[src/rtl/neuron_timestep_sequencer_pkg.sv]
// Shared definitions for the timestep sequencer: FSM encoding, datapath
// width helpers and the decay (shift) select encoding.
package neuron_timestep_sequencer_pkg;

   typedef enum logic [1:0] {
      ST_IDLE = 2'd0,
      ST_EVAL = 2'd1,
      ST_DONE = 2'd2
   } seq_state_e;

   function automatic int data_width(input int n_stage);
      return int'(32'd1 << n_stage);
   endfunction

   function automatic int pot_width(input int n_stage);
      return n_stage + 32'sd2;
   endfunction

   // Decay select: shift k gives beta = 1 - 2**-k, with 0 meaning no decay.
   localparam logic [2:0] SHIFT_BETA_1_00000 = 3'd0;
   localparam logic [2:0] SHIFT_BETA_0_50000 = 3'd1;
   localparam logic [2:0] SHIFT_BETA_0_75000 = 3'd2;
   localparam logic [2:0] SHIFT_BETA_0_87500 = 3'd3;
   localparam logic [2:0] SHIFT_BETA_0_93750 = 3'd4;
   localparam logic [2:0] SHIFT_BETA_0_96875 = 3'd5;
   localparam logic [2:0] SHIFT_BETA_0_98438 = 3'd6;
   localparam logic [2:0] SHIFT_BETA_0_99219 = 3'd7;

endpackage

[src/rtl/neuron_timestep_sequencer_state_ram.sv]
// Per-neuron state store: one row of {spike bit, potential} per neuron,
// asynchronous read, one synchronous write port and a bulk clear.
module neuron_state_ram #(
   parameter int DEPTH = 4,
   parameter int WIDTH = 5,
   localparam int AW = $clog2(DEPTH)
) (
   input  logic             clk,
   input  logic             rst_n,
   input  logic             clr,
   input  logic             we,
   input  logic [AW-1:0]    waddr,
   input  logic [WIDTH-1:0] wdata,
   input  logic [AW-1:0]    raddr,
   output logic [WIDTH-1:0] rdata
);

   logic [WIDTH-1:0] mem_r [DEPTH];

   // Row storage with reset, bulk clear and single write port
   always_ff @(posedge clk or negedge rst_n) begin
      if (!rst_n) begin
         for (int i = 0; i < DEPTH; i++) begin
            mem_r[i] <= '0;
         end
      end else if (clr) begin
         for (int i = 0; i < DEPTH; i++) begin
            mem_r[i] <= '0;
         end
      end else if (we) begin
         mem_r[waddr] <= wdata;
      end
   end

   assign rdata = mem_r[raddr];

endmodule

[src/rtl/neuron_timestep_sequencer.sv]
// Timestep engine: walks every logical neuron once per start through the
// shared external neuron datapath and publishes the resulting spike vector.
module neuron_timestep_sequencer
   import neuron_timestep_sequencer_pkg::*;
#(
   parameter int N_STAGE   = 2,
   parameter int N_NEURONS = 4,
   localparam int W = data_width(N_STAGE),
   localparam int P = pot_width(N_STAGE),
   localparam int A = $clog2(N_NEURONS)
) (
   input  logic                 clk,
   input  logic                 rst_n,
   input  logic                 start,
   input  logic                 clear_state,
   input  logic [W-1:0]         x_in,
   input  logic [2:0]           shift,
   input  logic [P-1:0]         minus_teta,
   input  logic                 cfg_we,
   input  logic [A-1:0]         cfg_addr,
   input  logic [W-1:0]         cfg_wdata,
   output logic [W-1:0]         dp_w,
   output logic [W-1:0]         dp_x,
   output logic [2:0]           dp_shift,
   output logic [P-1:0]         dp_minus_teta,
   output logic [P-1:0]         dp_previus_u,
   output logic                 dp_was_spike,
   input  logic [P-1:0]         dp_u_out,
   input  logic                 dp_is_spike,
   output logic                 busy,
   output logic                 done,
   output logic [N_NEURONS-1:0] spikes_out
);

   localparam logic [A-1:0] IDX_LAST = A'(N_NEURONS - 1);
   localparam logic [A:0]   N_ROWS   = (A+1)'(N_NEURONS);

   seq_state_e           state_r;
   seq_state_e           state_nxt_s;
   logic [A-1:0]         idx_r;
   logic [W-1:0]         x_r;
   logic [2:0]           shift_r;
   logic [P-1:0]         mteta_r;
   logic [N_NEURONS-1:0] spk_next_r;
   logic [N_NEURONS-1:0] spk_merged_s;
   logic [N_NEURONS-1:0] spikes_out_r;
   logic                 done_r;
   logic                 busy_r;
   logic [W-1:0]         weight_r [N_NEURONS];
   logic [P:0]           row_s;
   logic                 is_idle_s;
   logic                 is_eval_s;
   logic                 last_s;
   logic                 wr_ok_s;

   assign is_idle_s = (state_r == ST_IDLE);
   assign is_eval_s = (state_r == ST_EVAL);
   assign last_s    = is_eval_s && (idx_r == IDX_LAST);
   assign wr_ok_s   = ({1'b0, cfg_addr} < N_ROWS);

   // Each row is read exactly once per timestep, so committing the new spike
   // bit at its own evaluation is indistinguishable from a bulk update at DONE.
   neuron_state_ram #(
      .DEPTH (N_NEURONS),
      .WIDTH (P + 1)
   ) u_state_ram (
      .clk   (clk),
      .rst_n (rst_n),
      .clr   (is_idle_s && clear_state),
      .we    (is_eval_s),
      .waddr (idx_r),
      .wdata ({dp_is_spike, dp_u_out}),
      .raddr (idx_r),
      .rdata (row_s)
   );

   // FSM state register
   always_ff @(posedge clk or negedge rst_n) begin
      if (!rst_n) begin
         state_r <= ST_IDLE;
      end else begin
         state_r <= state_nxt_s;
      end
   end

   // FSM next-state logic
   always_comb begin
      state_nxt_s = state_r;
      case (state_r)
         ST_IDLE: begin
            if (start) begin
               state_nxt_s = ST_EVAL;
            end else begin
               state_nxt_s = ST_IDLE;
            end
         end
         ST_EVAL: begin
            if (idx_r == IDX_LAST) begin
               state_nxt_s = ST_DONE;
            end else begin
               state_nxt_s = ST_EVAL;
            end
         end
         ST_DONE: state_nxt_s = ST_IDLE;
         default: state_nxt_s = ST_IDLE;
      endcase
   end

   // Spike vector of the current timestep including the neuron now evaluated
   always_comb begin
      spk_merged_s         = spk_next_r;
      spk_merged_s[idx_r]  = dp_is_spike;
   end

   // Timestep operands, neuron index and spike collection
   always_ff @(posedge clk or negedge rst_n) begin
      if (!rst_n) begin
         idx_r        <= '0;
         x_r          <= '0;
         shift_r      <= '0;
         mteta_r      <= '0;
         spk_next_r   <= '0;
         spikes_out_r <= '0;
      end else begin
         case (state_r)
            ST_IDLE: begin
               if (start) begin
                  x_r     <= x_in;
                  shift_r <= shift;
                  mteta_r <= minus_teta;
                  idx_r   <= '0;
               end
            end
            ST_EVAL: begin
               spk_next_r <= spk_merged_s;
               idx_r      <= idx_r + A'(1'b1);
               if (last_s) begin
                  spikes_out_r <= spk_merged_s;
               end
            end
            default: begin
            end
         endcase
      end
   end

   // Weight store: writes only in IDLE, and a same-cycle start wins
   always_ff @(posedge clk or negedge rst_n) begin
      if (!rst_n) begin
         for (int i = 0; i < N_NEURONS; i++) begin
            weight_r[i] <= '0;
         end
      end else if (is_idle_s && !start && cfg_we && wr_ok_s) begin
         weight_r[cfg_addr] <= cfg_wdata;
      end
   end

   // Status flags
   always_ff @(posedge clk or negedge rst_n) begin
      if (!rst_n) begin
         done_r <= 1'b0;
         busy_r <= 1'b0;
      end else begin
         done_r <= last_s;
         busy_r <= (state_nxt_s != ST_IDLE);
      end
   end

   // Datapath operand drive, quiet outside EVAL
   always_comb begin
      dp_w          = '0;
      dp_x          = '0;
      dp_shift      = '0;
      dp_minus_teta = '0;
      dp_previus_u  = '0;
      dp_was_spike  = 1'b0;
      if (is_eval_s) begin
         dp_w          = weight_r[idx_r];
         dp_x          = x_r;
         dp_shift      = shift_r;
         dp_minus_teta = mteta_r;
         dp_previus_u  = row_s[P-1:0];
         dp_was_spike  = row_s[P];
      end else begin
         dp_w          = '0;
         dp_x          = '0;
         dp_shift      = '0;
         dp_minus_teta = '0;
         dp_previus_u  = '0;
         dp_was_spike  = 1'b0;
      end
   end

   assign busy       = busy_r;
   assign done       = done_r;
   assign spikes_out = spikes_out_r;

endmodule

[config.mk]
export PLATFORM = ihp-sg13g2
export DESIGN_NAME = neuron_timestep_sequencer
export DESIGN_NICKNAME = d
export VERILOG_FILES = /design/src/rtl/neuron_timestep_sequencer_pkg.sv /design/src/rtl/neuron_timestep_sequencer_state_ram.sv /design/src/rtl/neuron_timestep_sequencer.sv
export SDC_FILE = /design/constraint.sdc
export NUM_CORES = 1
export LEC_CHECK = 0
export ABC_AREA = 1
export BUFFER_PORTS_ARGS = -buffer_cell sg13g2_buf_2
export CAP_MARGIN = 20
export CELL_PAD_IN_SITES_DETAIL_PLACEMENT = 2
export CELL_PAD_IN_SITES_GLOBAL_PLACEMENT = 2
export CORE_MARGIN = 20
export CORE_UTILIZATION = 23
export DETAILED_ROUTE_END_ITERATION = 12
export GPL_TIMING_DRIVEN = 0
export PLACE_DENSITY = 0.57
export SLEW_MARGIN = 20
export SYNTH_ARGS = -nofsm -noshare
export SYNTH_HDL_FRONTEND = slang
export SYNTH_SLANG_ARGS = --single-unit
[constraint.sdc]
create_clock -name clk -period 0.95 [get_ports clk]
set_input_delay 0 -clock clk [delete_from_list [all_inputs] [get_ports clk]]
set_output_delay 0 -clock clk [all_outputs]
set_load 0.02 [all_outputs]
==> results.py, run 1 <==
metrics = {
    "pwr": {
        "finalPower_mw": 13.9,
        "p_clk_share_pct": 25.3,
        "intPower_mw": 10.1,
        "p_sw_mw": 3.80,
        "seq_power_share_pct": 38.1,
        "combPwrFrac_pct": 36.6,
        "ir_worst_vdd_uv": 21800,
        "leakage_nw": 888,
        "switching_share_pct": 27.4,
        "power_density_nw_per_um2": 1700,
    },
    "outcome": {
        "violations": "fanout limit, setup timing",
        "status": "finished with violations",
    },
    "cells_and_area": {
        "fin_nets": 516,
        "finalNonFillerCells": 492,
        "final_common_cell": "buf_2",
        "fillers": 1412,
        "most-common-layout-cells": "buf_2 (63), dfrbpq_1 (55), nand2_2 (50)",
        "syn_to_final_growth_pct": 60.2,
        "drive_gt1_share_pct": 40.0,
        "antenna_cells": 0,
        "design_area_um2": 8130,
        "final_core_util_pct": 38.2,
    },
    "floorplan": {
        "dieHeight_um": 189,
        "io_pins": 53,
        "die-area_um2": 35600,
        "fp-row-count": 38,
        "start_util_pct": 23.8,
        "coreArea_um2": 21300,
        "dieWidth_um": 189,
        "taps": 0,
    },
    "routing": {
        "drt_pass1_iterations": 4,
        "ant_nets": 0,
        "drc": 0,
        "wl_per_cell_um": 29.2,
        "wirelength_um": 14400,
        "dr.first_iter.drc_count": 77,
        "vias": 2681,
        "vias_per_cell": 5.45,
    },
    "placed_design": {
        "gp_congestion": 0.504,
        "port_buffers": 52,
        "dpl.cell_count": 395,
        "place_area_um2": 5710,
        "pre_cts_slack_ps": -241,
        "post-dp-hpwl_um": 10100,
    },
    "clock_network": {
        "cts_tree": "done",
        "cts_buffers": 17,
        "cts.path.max_buffers": 2,
        "clockRootBuffer": "buf_8",
        "clock_latency_ps": 290,
        "clkSinkCount": 59,
        "htreeDepth": 4,
        "clkTransAtPathRegs_ps": 30,
    },
    "global_route": {
        "grt_pass1_vias": 3085,
        "overflow": 0,
        "grt_first_pass_wirelength_um": 21900,
        "grt_use_total_pct": 5.56,
        "antenna_found_initial": 0,
        "grt_start_max_net_pins": 17,
    },
    "setup_path": {
        "required_ps": 950,
        "critPathMaxFanout": 8,
        "arrival_ps": 1160,
        "crit_path_end_kind": "output port",
        "slowest_delay_ps": 220,
        "path_cells": "inv_4, nor2_2, buf_8, buf_2, nand2_2, o21ai_1, nor2_1, nor2_1, buf_2",
        "start_kind": "register",
        "worstSetupPathType": "reg2out",
        "cp_slowest_cell": "dfrbpq_2",
    },
    "synthesis": {
        "syn_inst": 321,
        "synth.net_count": 348,
        "synth_area_um2": 5080,
        "ys_warn_count": 1,
        "syn_avg_cell_area_um2": 15.8,
        "synth_seq_cells": 59,
        "yosysUniqueCellTypes": 17,
        "yosysSeqAreaShare_pct": 56.9,
    },
    "sta": {
        "slew_violations": 0,
        "clock_skew_ps": 5.50,
        "setup_violations": 35,
        "min_period_ps": 1160,
        "maxSlewHeadroom_pct": 89.4,
        "max_freq_mhz": 859,
        "fin_crit_sh_pct": 122,
        "tightest_slew_ps": 266,
        "rsz0062_at_grt": "yes",
        "drv_fanout": 1,
        "hold_viol_final": 0,
        "hold_slack_ps": 67.9,
        "postLayoutSetupSlackWorst_ps": -214,
        "tns_ps": -3210,
    },
    "min_path": {
        "min_path_type": "in2reg",
    },
    "flow_run": {
        "cap_violations": 0,
    },
}
[timing repair]
action                     4_1_cts  5_1_grt
setup buffers                   45       20
hold endpoints to repair        50        0
resized for setup               81       74
pin swaps                       28       36
hold buffers                    22        0
setup endpoints to repair       69       74
[power by group through the flow]
stage	Clock, mW	Combinational (mW)	Sequential [mW]
CTS	3.56	4.37	5.27
floorplan	0	1.89	5.23
finish	3.51	5.07	5.29
global placement	0	2.99	5.23
detailed placement	0	3.17	5.25
global route	3.69	5.53	5.38
[cell usage after synthesis, drive strengths merged]
| cell type | instances | area [um2] |
|---|---|---|
| inv | 43 | 243 |
| a21oi | 1 | 9.07 |
| o21ai | 47 | 426 |
| nand2 | 89 | 660 |
| buf | 9 | 81.6 |
| nor2 | 26 | 203 |
| dfrbpq | 59 | 2890 |
| nand3 | 1 | 9.07 |
| nor2b | 15 | 136 |
| mux2 | 11 | 200 |
| nand4 | 20 | 218 |
[registers in the layout (all words and copies together) (netlist names)]
name               cells
busy                   1
idx_r                  2
done                   1
spk_next_r             3
spikes_out             4
mteta_r                4
shift_r                3
weight_r              16
state_r                1
u_state_ram.mem_r     20
x_r                    4
[layout make-up]
class	count	area (um2)	area share [%]
clock buffer	17	749	9.21
clock inverter	5	27.2	0.335
sequential	59	2900	35.6
timing repair buffer	150	1970	24.2
multi-input combinational	210	2090	25.7
inverter	43	270	3.32
buffer	8	127	1.56
[critical path, delay by kind of cell, from the launching register on]
| family | cells | cell delay (ps) |
|---|---|---|
| flip-flops | 1 | 220 |
| AND/OR/NAND/NOR | 4 | 250 |
| buffers and inverters | 4 | 360 |
| AO/OA/AOI/OAI | 1 | 40 |
[worst paths after layout]
check	from	endpoint	slack, ps	cells past startpoint
max	idx_r[0]	dp_w[1]	-210	9
min	start	busy	70	4
max reg2reg	done	spikes_out[0]	-100	8
min reg2reg	weight_r[5]	weight_r[5]	290	2
max in group asynchronous	rst_n	shift_r[1]	250	4
min in group asynchronous	rst_n	u_state_ram.mem_r[4]	80	2
[kinds of logic after synthesis]
group | count (synthesis) | synth area share [%]
buffers and inverters | 52 | 6.40
muxes | 11 | 3.93
and+or+nand+nor | 151 | 24.2
AOI/OAI and AO/OA | 48 | 8.58
DFF | 59 | 56.9
[metal layers]
| layer | global-route usage, % | up-vias | wire length (um) |
|---|---|---|---|
| Metal2 | 14.1 | 1226 | 8080 |
| Metal1 | - | 1431 | - |
| Metal4 | 0 | 0 | 104 |
| Metal5 | 0 | - | 0 |
| Metal3 | 8.71 | 24 | 6180 |
Power figures use the tool's default switching activity.
==> run 2, diff against run 1 <==
--- a/config.mk
+++ b/config.mk
@@ -14,2 +14,3 @@
 export CORE_UTILIZATION = 23
+export CTS_BUF_LIST = sg13g2_buf_8
 export DETAILED_ROUTE_END_ITERATION = 12
==> constraint.sdc (replaced) <==
create_clock -name clk -period 0.95 [get_ports clk]
set_input_delay 0.19 -clock clk [delete_from_list [all_inputs] [get_ports clk]]
set_output_delay 0.19 -clock clk [all_outputs]
set_load 0.02 [all_outputs]
==> results.py, run 2 (same netlist as run 1, synthesis figures left out) <==
metrics = {
    "cells_and_area": {
        "design_area_um2": 7420,
        "final_core_util_pct": 34.8,
        "top_regs": "u_state_ram.mem_r x20, weight_r x16",
        "most-common-layout-cells": "nand2_2 (58), buf_2 (58), dfrbpq_1 (55)",
        "syn_to_final_growth_pct": 46.2,
        "top_register": "u_state_ram.mem_r",
        "largest_register_ffs": 20,
        "antenna_cells": 0,
        "fin_nets": 488,
        "fillers": 1457,
        "drive_gt1_share_pct": 43.3,
        "finalNonFillerCells": 464,
    },
    "setup_path": {
        "path_delay_family": "buffers and inverters",
        "arrival_ps": 1080,
        "critPathMaxFanout": 8,
        "crit_path_end_kind": "output port",
        "slowest_delay_ps": 220,
        "path_buf_inv": 4,
        "start_kind": "register",
        "startpoint": "idx_r[1]",
        "worstSetupPathType": "reg2out",
        "r2r-start": "done",
        "path_cells": "nand2_2, buf_8, buf_16, buf_2, o21ai_1, nor2_1, nor2_1, buf_2",
        "cp_slowest_cell": "dfrbpq_2",
        "required_ps": 760,
    },
    "routing": {
        "drt_pass1_iterations": 4,
        "wl_metal2_um": 7520,
        "ant_nets": 0,
        "vias_per_cell": 5.59,
        "wl_metal3_um": 6040,
        "wl_metal4_um": 143,
        "wl_per_cell_um": 29.5,
        "dr.first_iter.drc_count": 56,
        "drc": 0,
        "vias": 2596,
        "wirelength_um": 13700,
    },
    "clock_network": {
        "clkTransAtPathRegs_ps": 30,
        "clock_latency_ps": 230,
        "cts.path.max_buffers": 2,
        "clkSinkCount": 59,
        "cts_buffers": 17,
        "htreeDepth": 4,
        "clockRootBuffer": "buf_8",
        "cts_tree": "done",
    },
    "floorplan": {
        "io_pins": 53,
        "dieHeight_um": 189,
        "start_util_pct": 23.8,
        "coreArea_um2": 21300,
        "die-area_um2": 35600,
        "fp-row-count": 38,
        "dieWidth_um": 189,
        "taps": 0,
    },
    "sta": {
        "setup_violations": 66,
        "hold_viol_final": 0,
        "max_freq_mhz": 786,
        "min_period_ps": 1270,
        "fin_crit_sh_pct": 134,
        "clock_skew_ps": 4.37,
        "rsz0062_at_grt": "yes",
        "hold_slack_ps": 155,
        "drv_fanout": 1,
        "tightest_slew_ps": 231,
        "maxSlewHeadroom_pct": 90.8,
        "slew_violations": 0,
        "postLayoutSetupSlackWorst_ps": -322,
    },
    "global_route": {
        "grt_use_total_pct": 5.36,
        "overflow": 0,
        "grt_pass1_vias": 2998,
        "grt_start_max_net_pins": 17,
        "antenna_found_initial": 0,
        "grt_first_pass_wirelength_um": 21000,
    },
    "pwr": {
        "leakage_nw": 915,
        "power_density_nw_per_um2": 1680,
        "ir_worst_vdd_uv": 15600,
    },
    "placed_design": {
        "pre_cts_slack_ps": -380,
        "post-dp-hpwl_um": 10100,
        "dpl.cell_count": 395,
        "place_area_um2": 5710,
        "gp_congestion": 0.504,
        "port_buffers": 52,
    },
    "flow_run": {
        "cap_violations": 0,
    },
    "min_path": {
        "min_path_type": "in2reg",
        "hold_start": "minus_teta[3]",
    },
    "outcome": {
        "violations": "fanout limit, setup timing",
        "status": "finished with violations",
    },
}
==> run 2: cell count changes in the layout (fill, tap and decap cells not counted), moves of 2 or more <==
cell / previous run / this run
nand2_2: 50 / 58
buf_8: 29 / 44
nor2b_1: 6 / 3
nor2b_2: 9 / 12
nor2_1: 14 / 17
nand2_1: 39 / 31
buf_16: 20 / 5
buf_2: 63 / 58
nor2_2: 12 / 9
dlygate4sd3_1: 22 / 0
buf_1: 37 / 35
==> run 2: timing repair <==
item,CTS,global route
endpoints found under the hold margin,0,0
gates resized for setup,77,83
pin swaps,32,27
hold buffers,0,0
setup endpoints to repair,75,80
setup buffers,46,16
==> run 2: power breakdown <==
group          switching [mW]  internal [mW]
logic                    2.39           2.68
clock network           0.774           1.31
registers               0.373           4.92
==> run 2: path summary, 6_finish.rpt <==
check	to	slack, ps	cells after the start
hold / removal	mteta_r[3]	160	2
setup reg to reg	u_state_ram.mem_r[9]	-90	8
setup / recovery	dp_previus_u[2]	-320	8
max in group asynchronous	shift_r[1]	120	4
hold reg to reg	spikes_out[2]	290	2
min in group asynchronous	u_state_ram.mem_r[4]	330	2
==> run 2: routing by layer <==
| metal | vias up | track usage (%) | share of wire (%) |
|---|---|---|---|
| Metal2 | 1194 | 13.5 | 55 |
| Metal5 | - | 0 | 0 |
| Metal1 | 1375 | - | - |
| Metal3 | 27 | 8.44 | 44 |
| Metal4 | 0 | 0.137 | 1.0 |
==> run 2: layout make-up <==
type | count | area [um2] | area share (%)
multi-input combinational | 210 | 2120 | 28.5
sequential | 59 | 2900 | 39.0
inverter | 43 | 263 | 3.54
clock buffer | 17 | 401 | 5.40
clock inverter | 5 | 27.2 | 0.367
timing repair buffer | 123 | 1600 | 21.5
buffer | 7 | 118 | 1.59
==> run 2: worst register-to-register path: cells and delay by family, from the launching register on <==
kind                   cells  stage delay (ps)
DFF                        1              190
and+or+nand+nor            2              170
buffers and inverters      4              390
AOI/OAI and AO/OA          2              160
==> run 2: metrics by stage <==
stage                     setup TNS (ps)  power, mW
after detailed placement          -13840       8.42
after global placement            -22350       8.23
after global routing              -12130       13.2
final                              -6810       12.5
after CTS                          -6200       11.7
after floorplan                        0       7.12
